### config.mk
export PLATFORM = asap7
export DESIGN_NAME = long_mul_sequencer
export DESIGN_NICKNAME = d
export VERILOG_FILES = /design/src/rtl/long_mul_sequencer_pkg.sv /design/src/rtl/long_mul_sequencer_mul_shift_add_dp.sv /design/src/rtl/long_mul_sequencer.sv
export SDC_FILE = /design/constraint.sdc
export NUM_CORES = 1
export LEC_CHECK = 0
export ABC_AREA = 1
export BUFFER_PORTS_ARGS = -buffer_cell BUFx2_ASAP7_75t_R
export CAP_MARGIN = 20
export CORE_ASPECT_RATIO = 1.4
export CORE_MARGIN = 2
export CORE_UTILIZATION = 60
export CORNER = BC
export DETAILED_ROUTE_END_ITERATION = 7
export PLACE_DENSITY = 0.8
export SYNTH_ARGS = -nofsm -noshare
export SYNTH_HDL_FRONTEND = slang
export SYNTH_SLANG_ARGS = --single-unit
### constraint.sdc
# times in ps, capacitances in fF
create_clock -name clk -period 540 [get_ports clk]
set_input_delay 108 -clock clk [delete_from_list [all_inputs] [get_ports clk]]
set_output_delay 108 -clock clk [all_outputs]
set_load 1 [all_outputs]
### src/rtl/long_mul_sequencer_pkg.sv
// Shared definitions for the long-multiply sequencer: default widths and FSM state encoding.
package long_mul_sequencer_pkg;

    localparam int unsigned WIDTH_DEF      = 32;
    localparam int unsigned REG_ADDR_W_DEF = 4;

    typedef enum logic [2:0] {
        StIdle,
        StCalc,
        StFix,
        StWrLo,
        StWrHi
    } state_e;

endpackage

### src/rtl/long_mul_sequencer_mul_shift_add_dp.sv
// Shift-add datapath for the long multiply: operand magnitudes, sign flag, accumulator and
// step counter. Sequenced by load/step/negate strobes from the controlling FSM.
module mul_shift_add_dp
    import long_mul_sequencer_pkg::*;
#(
    parameter int unsigned WIDTH = WIDTH_DEF
) (
    input  logic               clk,
    input  logic               reset,
    input  logic               load_i,
    input  logic               step_i,
    input  logic               negate_i,
    input  logic               signed_i,
    input  logic [WIDTH-1:0]   src_a_i,
    input  logic [WIDTH-1:0]   src_b_i,
    output logic               last_o,
    output logic [2*WIDTH-1:0] acc_o
);

    localparam int unsigned CNT_W = $clog2(WIDTH + 1);

    logic [WIDTH-1:0]   mcand_q, mcand_d;
    logic [WIDTH-1:0]   mplr_q, mplr_d;
    logic [2*WIDTH-1:0] acc_q, acc_d;
    logic [CNT_W-1:0]   count_q, count_d;
    logic               neg_q, neg_d;

    logic [WIDTH-1:0]   abs_a, abs_b;
    logic [2*WIDTH-1:0] mcand_ext;

    // Magnitude of the most negative value wraps to itself, which is correct read as unsigned.
    always_comb begin
        abs_a = (signed_i && src_a_i[WIDTH-1]) ? (~src_a_i + WIDTH'(1)) : src_a_i;
        abs_b = (signed_i && src_b_i[WIDTH-1]) ? (~src_b_i + WIDTH'(1)) : src_b_i;
        mcand_ext = {{WIDTH{1'b0}}, mcand_q};
    end

    always_comb begin
        mcand_d = mcand_q;
        mplr_d  = mplr_q;
        acc_d   = acc_q;
        count_d = count_q;
        neg_d   = neg_q;
        if (load_i) begin
            mcand_d = abs_a;
            mplr_d  = abs_b;
            neg_d   = signed_i & (src_a_i[WIDTH-1] ^ src_b_i[WIDTH-1]);
            acc_d   = '0;
            count_d = '0;
        end else if (step_i) begin
            if (mplr_q[0]) begin
                acc_d = acc_q + (mcand_ext << count_q);
            end
            mplr_d  = mplr_q >> 1;
            count_d = count_q + CNT_W'(1);
        end else if (negate_i && neg_q) begin
            acc_d = ~acc_q + (2 * WIDTH)'(1);
        end
    end

    always_ff @(posedge clk or posedge reset) begin
        if (reset) begin
            mcand_q <= '0;
            mplr_q  <= '0;
            acc_q   <= '0;
            count_q <= '0;
            neg_q   <= 1'b0;
        end else begin
            mcand_q <= mcand_d;
            mplr_q  <= mplr_d;
            acc_q   <= acc_d;
            count_q <= count_d;
            neg_q   <= neg_d;
        end
    end

    assign last_o = (count_q == CNT_W'(WIDTH - 1));
    assign acc_o  = acc_q;

endmodule

### src/rtl/long_mul_sequencer.sv
// Multi-cycle UMULL/SMULL sequencer: stalls the core while the shift-add loop runs, then
// drives the register-file write port for the low word and then the high word.
module long_mul_sequencer
    import long_mul_sequencer_pkg::*;
#(
    parameter int unsigned WIDTH      = WIDTH_DEF,
    parameter int unsigned REG_ADDR_W = REG_ADDR_W_DEF
) (
    input  logic                  clk,
    input  logic                  reset,
    input  logic                  Start,
    input  logic                  Signed,
    input  logic [WIDTH-1:0]      SrcA,
    input  logic [WIDTH-1:0]      SrcB,
    input  logic [REG_ADDR_W-1:0] RdLo,
    input  logic [REG_ADDR_W-1:0] RdHi,
    output logic                  Stall,
    output logic                  Busy,
    output logic                  MulWE,
    output logic [REG_ADDR_W-1:0] MulWA,
    output logic [WIDTH-1:0]      MulWD,
    output logic                  Done
);

    state_e                state_q, state_d;
    logic [REG_ADDR_W-1:0] rd_lo_q, rd_lo_d;
    logic [REG_ADDR_W-1:0] rd_hi_q, rd_hi_d;

    logic               load, step, negate, last;
    logic [2*WIDTH-1:0] acc;

    mul_shift_add_dp #(
        .WIDTH (WIDTH)
    ) u_dp (
        .clk      (clk),
        .reset    (reset),
        .load_i   (load),
        .step_i   (step),
        .negate_i (negate),
        .signed_i (Signed),
        .src_a_i  (SrcA),
        .src_b_i  (SrcB),
        .last_o   (last),
        .acc_o    (acc)
    );

    always_comb begin
        state_d = state_q;
        rd_lo_d = rd_lo_q;
        rd_hi_d = rd_hi_q;
        load    = 1'b0;
        step    = 1'b0;
        negate  = 1'b0;
        Busy    = (state_q != StIdle);
        Stall   = 1'b0;
        MulWE   = 1'b0;
        MulWA   = '0;
        MulWD   = '0;
        Done    = 1'b0;
        unique case (state_q)
            StIdle: begin
                Stall = Start;
                if (Start) begin
                    load    = 1'b1;
                    rd_lo_d = RdLo;
                    rd_hi_d = RdHi;
                    state_d = StCalc;
                end
            end
            StCalc: begin
                Stall = 1'b1;
                step  = 1'b1;
                if (last) begin
                    state_d = StFix;
                end
            end
            StFix: begin
                Stall   = 1'b1;
                negate  = 1'b1;
                state_d = StWrLo;
            end
            StWrLo: begin
                Stall   = 1'b1;
                MulWE   = 1'b1;
                MulWA   = rd_lo_q;
                MulWD   = acc[WIDTH-1:0];
                state_d = StWrHi;
            end
            // Stall drops here so the core retires the multiply on this edge.
            StWrHi: begin
                MulWE   = 1'b1;
                MulWA   = rd_hi_q;
                MulWD   = acc[2*WIDTH-1:WIDTH];
                Done    = 1'b1;
                state_d = StIdle;
            end
            default: state_d = StIdle;
        endcase
        // Keep the core free while reset is held, even if Start is asserted in IDLE.
        if (reset) begin
            Stall = 1'b0;
        end
    end

    always_ff @(posedge clk or posedge reset) begin
        if (reset) begin
            state_q <= StIdle;
            rd_lo_q <= '0;
            rd_hi_q <= '0;
        end else begin
            state_q <= state_d;
            rd_lo_q <= rd_lo_d;
            rd_hi_q <= rd_hi_d;
        end
    end

endmodule

==> metrics.md, run 1 <==
| Metric | Value |
|---|---|
| Synthesized cell area | `347 um^2` |
| Pleak | `211 nW` |
| Final #Nets | `3347` |
| ANT cells | `0` |
| Worst-case vdd ir drop | `0.00694 V` |
| Pin count of the biggest net entering global routing | `64` |
| Yosys warns | `1` |
| Drt first-iter violations | `~700` |
| HP Class | `flip-flop to flip-flop` |
| CP max FO | `63` |
| CTS max path bufs | `2` |
| Synthesis-stage register bit count | `146` |
| Worst path arrival time | `~550 ps` |
| Clk pin slew, worst setup/hold paths | `~12 ps` |
| Final Hold Viols | `0` |
| Final hold slack | `39.4 ps` |
| Max Clk Rate | `1950 MHz` |
| Post-DP HPWL | `between 8 and 9 mm` |
| Clock Latency Late Sink | `71 ps` |
| Clock skew after layout | `between 15 and 20 ps` |
| Gpl congestion | `0.709` |
| CP Capture Type | `flip-flop` |
| Layout area overhead | `5.56%` |
| Syn Area/Cell | `0.112 um^2` |
| Global-route wire length before repair | `14.5 mm` |
| Hold buffer count at CTS | `0` |
| Die width | `about 24 um` |
| GRT overflow | `0` |
| GRT Total Usage | `14.6%` |
| Critical path type | `flip-flop to flip-flop` |
| DRC violations left | `0` |
| Setup crit start kind | `flip-flop` |
| CTS Root Cell | `BUFx8` |
| Outcome | `completed` |
| Tcrit/Tclk final | `between 90 and 100%` |
| Fin. max-slew vios | `0` |
| Setup WS pre-CTS | `64.3 ps` |
| Slew @ Worst Pin | `224 ps` |
| Vias in the first global route | `26035` |
| Final cell count without fillers | `3491` |
| Post-synth cell types | `47` |
| Final setup violation count | `0` |
| Initial Utilization | `61.1%` |
| Via count | `28619` |
| Top Ports | `116` |
| Dpl cells | `3459` |
| Layout cell share with drive strength beyond 1 | `18.2%` |
| Fin crit period | `512 ps` |
| Setup Fix Bufs, Post-CTS | `0` |
| Die height | `32.5 um` |
| Design area | `367 um^2` |
| Post-CTS Resized | `0` |
| Final Util | `64.5%` |
| Setup ws final | `28.2 ps` |
| Wire per inst | `2.77 um` |
| Clock sinks | `146` |
| Slew HR | `29.9%` |
| Port buffer count | `approximately 120` |
| Die area | `790 um^2` |
| H-tree levels | `4` |
| Tot Pwr | `7.45 mW` |
| Setup TNS | `0 ps` |
| Area after DPL | `357 um^2` |
| Core area | `569 um^2` |
| Seq/Total Area, Yosys | `15.9%` |
| Row count | `approximately 100` |
| CTS Buf Count | `17` |
| Routed vias/inst | `8.20` |
| Required time of the critical path | `582 ps` |
| MaxCap Viol Count | `0` |
| P per Cell Area | `just over 20000 nW/um^2` |
| ANT nets after route | `0` |
| First-pass DRT Iterations | `4` |
| DRT Wirelength | `slightly below 10 mm` |
| Mapped Cells | `3108` |
| CTS tree | `built` |
| RSZ-0062 raised after global routing | `no` |
## metal layers
| metal | track usage [%] | vias to the layer above | wire length [um] |
|---|---|---|---|
| M2 | 28.5 | 15579 | 2720 |
| M5 | 7.09 | 0 | 720 |
| M4 | 3.91 | 286 | 1240 |
| M1 | - | 10480 | - |
| M7 | 0 | - | 0 |
| M6 | 0 | 0 | 0 |
| M3 | 31.5 | 2274 | 4980 |
## path summary, 6_finish.rpt
kind / slack [ps] / cells past startpoint / from / end
max: 28 / 19 / u_dp.count_q[1] / u_dp.acc_o[44]
min: 39 / 1 / u_dp.neg_q / u_dp.neg_q
max reg2reg: 28 / 19 / u_dp.count_q[1] / u_dp.acc_o[44]
min reg2reg: 39 / 1 / u_dp.neg_q / u_dp.neg_q
max in group asynchronous: 361 / 3 / reset / u_dp.acc_o[26]
min in group asynchronous: 60 / 2 / reset / u_dp.count_q[3]
## kinds of logic after synthesis
| kind of cell | Yosys count | synth area share [%] |
|---|---|---|
| other cells | 1 | 0.0126 |
| fa+ha+maj | 2 | 0.0965 |
| flops | 146 | 15.9 |
| buf+inv | 601 | 10.0 |
| simple gates | 1052 | 29.3 |
| xor+xnor | 146 | 6.74 |
| compound gates | 1160 | 37.9 |
## cells in the mapped netlist, drive strengths merged
library cell	number	area, um^2
INV	447	20.1
OAI21	429	50.0
NOR2	410	38.4
AOI21	403	47.0
NAND2	361	33.3
BUF	154	14.6
DFFASRHQN	146	55.3
AO21	140	12.2
XOR2	131	21.0
AND3	93	8.14
OA21	77	7.86
AND2	67	5.92
AO32	55	6.42
OAI22	42	6.12
NAND3	38	6.23
NOR3	27	4.33
AND4	15	1.53
XNOR2	15	2.41
OR2	14	1.22
AO22	8	1.06
OR3	8	0.700
OR4	8	0.816
AND5	7	0.816
OR5	4	0.467
AOI22	3	0.437
AO221	2	0.292
AOI211	1	0.175
FA	1	0.204
MAJ	1	0.131
TIEHI	1	0.0437
## layout make-up
type,instances,area (um^2)
Clock inverter,14,3.66
Timing Repair Buffer,152,12.2
Fill cell,3101,202
Sequential cell,146,55.3
Tap cell,208,6.07
Tie cell,146,6.39
Inverter,447,20.2
Clock buffer,18,5.54
Multi-Input combinational cell,2360,257
## where the power goes
group / internal (mW) / leakage (nW) / switching, mW / total [mW]
logic: 2.11 / 187 / 3.74 / 5.85
registers: 0.707 / 16.7 / 0.325 / 1.03
clock network: 0.324 / 7.10 / 0.243 / 0.567
total: 3.14 / 211 / 4.31 / 7.45
## registers in the layout, indices dropped and copies added, names as in the netlist
signal,count
u_dp.neg_q,1
u_dp.count_q,6
u_dp.mcand_q,32
rd_lo_q,4
rd_hi_q,4
u_dp.acc_o,64
state_q,3
u_dp.mplr_q,32
## critical path: stages, from the launching register on
cell and delay [ps]:
DFFASRHQNx1 53, BUFx6f 37, OAI21x1 35, AOI21x1 20, OAI21x1 14, AO21x1 32
INVx1 12, OAI21x1 14, NAND2x1 29, NOR2x2 21, NAND2x1 20, INVx2 10
NAND2x1 18, INVx2 9, AND2x2 19, OAI21x1 11, NAND2x1 13, XOR2x2 27
AOI21x1 8, OAI21x1 12
## layout by cell type, fill, tap and decap left out, types with 55 or more instances in the layout
cell type,count
AND2x2,66
AND3x1,91
AO21x1,140
AO32x1,55
AOI21x1,403
BUFx2,115
DFFASRHQNx1,146
INVx1,412
NAND2x1,332
NOR2x1,367
OA21x2,77
OAI21x1,429
TIEHIx1,146
XOR2x2,130
Note: power is estimated with default switching activity, not from simulation.
==> run 2: changes to the inputs <==
- PLACE_DENSITY: 0.8 -> default
- PLACE_DENSITY_LB_ADDON: default -> 0.05
==> metrics.md, run 2 (synthesis gave the netlist of run 1 again) <==
| Metric | Value |
|---|---|
| Outcome | `completed (unchanged)` |
| Max reg flops | `64 (unchanged)` |
| Gpl congestion | `0.679 (was 0.709)` |
| Slew @ Worst Pin | `228 ps (was 224 ps)` |
| Post-CTS Resized | `0 (unchanged)` |
| H-tree levels | `4 (unchanged)` |
| ANT nets after route | `0 (unchanged)` |
| Die width | `24.3 um (unchanged)` |
| Final setup violation count | `0 (unchanged)` |
| Switching share of power | `57.9% (was 57.8%)` |
| CP top delay family | `compound AO/OA/AOI/OAI gates (unchanged)` |
| Critical Path, Cell by Cell | `BUFx6f > AOI21x1 > OAI21x1 > AOI21x1 > OAI21x1 > AOI21x1 > XOR2x2 > INVx2 > NAND2x1 > NOR2x2 > NAND2x1 > NOR3x1 > OAI21x1 > NAND2x1 > XOR2x2 > AOI21x1 > OAI21x1 (was BUFx6f > OAI21x1 > AOI21x1 > OAI21x1 > AO21x1 > INVx1 > OAI21x1 > NAND2x1 > NOR2x2 > NAND2x1 > INVx2 > NAND2x1 > INVx2 > AND2x2 > OAI21x1 > NAND2x1 > XOR2x2 > AOI21x1 > OAI21x1)` |
| DRC violations left | `0 (unchanged)` |
| Top Ports | `116 (unchanged)` |
| Setup Fix Bufs, Post-CTS | `0 (unchanged)` |
| Final #Nets | `3344 (was 3347)` |
| Clk pin slew, worst setup/hold paths | `13 ps (was 12 ps)` |
| Dpl cells | `3456 (was 3459)` |
| Clock sinks | `146 (unchanged)` |
| Clock share of power | `7.7% (was 7.6%)` |
| CP Capture Type | `flip-flop (unchanged)` |
| Routed vias/inst | `8.09 (was 8.20)` |
| Slowest-stage cell, CP | `DFFASRHQNx1 (unchanged)` |
| Hold buffer count at CTS | `0 (unchanged)` |
| Combinational power share | `78.5% (about the same)` |
| Final cell count without fillers | `3488 (was 3491)` |
| Required time of the critical path | `585 ps (was 582 ps)` |
| Critical path type | `flip-flop to flip-flop (unchanged)` |
| Setup TNS | `0 ps (unchanged)` |
| Worst Path Buf+Inv | `2 (was 4)` |
| Most frequent cells in the layout | `OAI21x1, INVx1, AOI21x1 (unchanged)` |
| Vias in the first global route | `25565 (was 26035)` |
| Tot Pwr | `7.49 mW (was 7.45 mW)` |
| Slew HR | `28.6% (was 29.9%)` |
| Final Util | `64.6% (was 64.5%)` |
| Post-DP HPWL | `8.55 mm (was 8.04 mm)` |
| Crit path largest cell delay | `53 ps (about the same)` |
| Clock Latency Late Sink | `72 ps (was 71 ps)` |
| CTS Root Cell | `BUFx8 (unchanged)` |
| Max Clk Rate | `1940 MHz (was 1950 MHz)` |
| Fillers | `3279 (was 3101)` |
| Pin count of the biggest net entering global routing | `74 (was 64)` |
| Drt first-iter violations | `518 (was 682)` |
| Fin. max-slew vios | `0 (unchanged)` |
| Fin crit period | `516 ps (was 512 ps)` |
| GRT Total Usage | `15.5% (was 14.6%)` |
| Area after DPL | `358 um^2 (was 357 um^2)` |
| Clock skew after layout | `15.1 ps (was 16.1 ps)` |
| CTS Buf Count | `17 (unchanged)` |
| P_int | `3.15 mW (was 3.14 mW)` |
| Layout cell share with drive strength beyond 1 | `18.2% (about the same)` |
| P per Cell Area | `20400 nW/um^2 (was 20300 nW/um^2)` |
| Commonest non-fill, non-tap cell in the layout | `OAI21x1 (unchanged)` |
| Final Hold Viols | `0 (unchanged)` |
| Part of the power in registers | `13.8% (was 13.9%)` |
| MaxCap Viol Count | `0 (unchanged)` |
| Die height | `32.5 um (unchanged)` |
| Row count | `104 (unchanged)` |
| RSZ-0062 raised after global routing | `no (unchanged)` |
| Setup crit start kind | `flip-flop (unchanged)` |
| Tcrit/Tclk final | `95.6% (was 94.8%)` |
| CTS tree | `built (unchanged)` |
| Global-route wire length before repair | `14.9 mm (was 14.5 mm)` |
| Initial Utilization | `61.1% (unchanged)` |
| Psw | `4.34 mW (was 4.31 mW)` |
| ANT cells | `0 (unchanged)` |
| Core area | `569 um^2 (unchanged)` |
| CTS max path bufs | `2 (unchanged)` |
| CP max FO | `49 (was 63)` |
| Worst path arrival time | `561 ps (was 554 ps)` |
| Die area | `790 um^2 (unchanged)` |
| Via count | `28202 (was 28619)` |
| DRT Wirelength | `10.2 mm (was 9.66 mm)` |
| GRT overflow | `0 (unchanged)` |
| Wire per inst | `2.93 um (was 2.77 um)` |
| Layout area overhead | `5.79% (was 5.56%)` |
| HP Class | `flip-flop to flip-flop (unchanged)` |
| Pleak | `212 nW (was 211 nW)` |
| Port buffer count | `115 (unchanged)` |
| Worst-case vdd ir drop | `0.00676 V (was 0.00694 V)` |
| Design area | `367 um^2 (about the same)` |
| First-pass DRT Iterations | `4 (unchanged)` |
run 2: cell count changes in the layout (fill, tap and decap cells not counted), moves of 2 or more:
cell          change
BUFx3             -7
CKINVDCx8         -3
CKINVDCx6p67      +4
BUFx6f            +2
run 2: per-stage QoR:
| step | worst slack (ps) | hold WS, ps |
|---|---|---|
| final | 23.9 | 39.2 |
| after global routing | 32.8 | 40.1 |
| after CTS | 59.8 | 39.0 |
| after detailed placement | 68.4 | 38.8 |
| after global placement | 68.7 | 38.5 |
| after floorplan | 145 | 36.7 |
run 2: path summary, 6_finish.rpt:
check | from | slack [ps] | cells after the start | endpoint
max | u_dp.count_q[1] | 24 | 17 | u_dp.acc_o[44]
min | u_dp.mplr_q[17] | 39 | 1 | u_dp.mplr_q[17]
max reg2reg | u_dp.count_q[1] | 24 | 17 | u_dp.acc_o[44]
min reg2reg | u_dp.mplr_q[17] | 39 | 1 | u_dp.mplr_q[17]
max in group asynchronous | reset | 374 | 4 | u_dp.mplr_q[9]
min in group asynchronous | reset | 53 | 2 | u_dp.mplr_q[0]
run 2: routing by layer:
layer  vias up  track usage [%]  wire length [um]
M4         276             4.45              1110
M1       10474                -                 -
M7           -                0                 0
M5           2             8.58               876
M3        1823             33.4              5280
M6           0                0                 0
M2       15627             29.0              2950
run 2: area by class of cell:
type | instances | area [um^2] | share of cell area, %
multi-input cells | 2360 | 257 | 70.0
well taps | 208 | 6.07 | 1.65
tie cells | 146 | 6.39 | 1.74
inverters | 447 | 20.2 | 5.50
clock buffers | 18 | 5.54 | 1.51
flip-flops and latches | 146 | 55.3 | 15.1
clock inverters | 14 | 4.02 | 1.10
repair buffers | 149 | 12.6 | 3.44
run 2: power by group through the flow:
stage	clock network (mW)	logic, mW	registers (mW)
detailed placement	0	5.81	1.03
CTS	0.577	5.82	1.03
global placement	0	5.76	1.03
global route	0.594	6.07	1.04
finish	0.577	5.88	1.03
floorplan	0	5.24	0.929
run 2: worst reg2reg max path: cells and delay by family (launching register included):
kind                      cells  stage delay (ps)
AOI/OAI and AO/OA             8              229
xor gates and xnor gates      2               71
buffers and inverters         2               39
DFF                           1               53
and+or+nand+nor               5               99
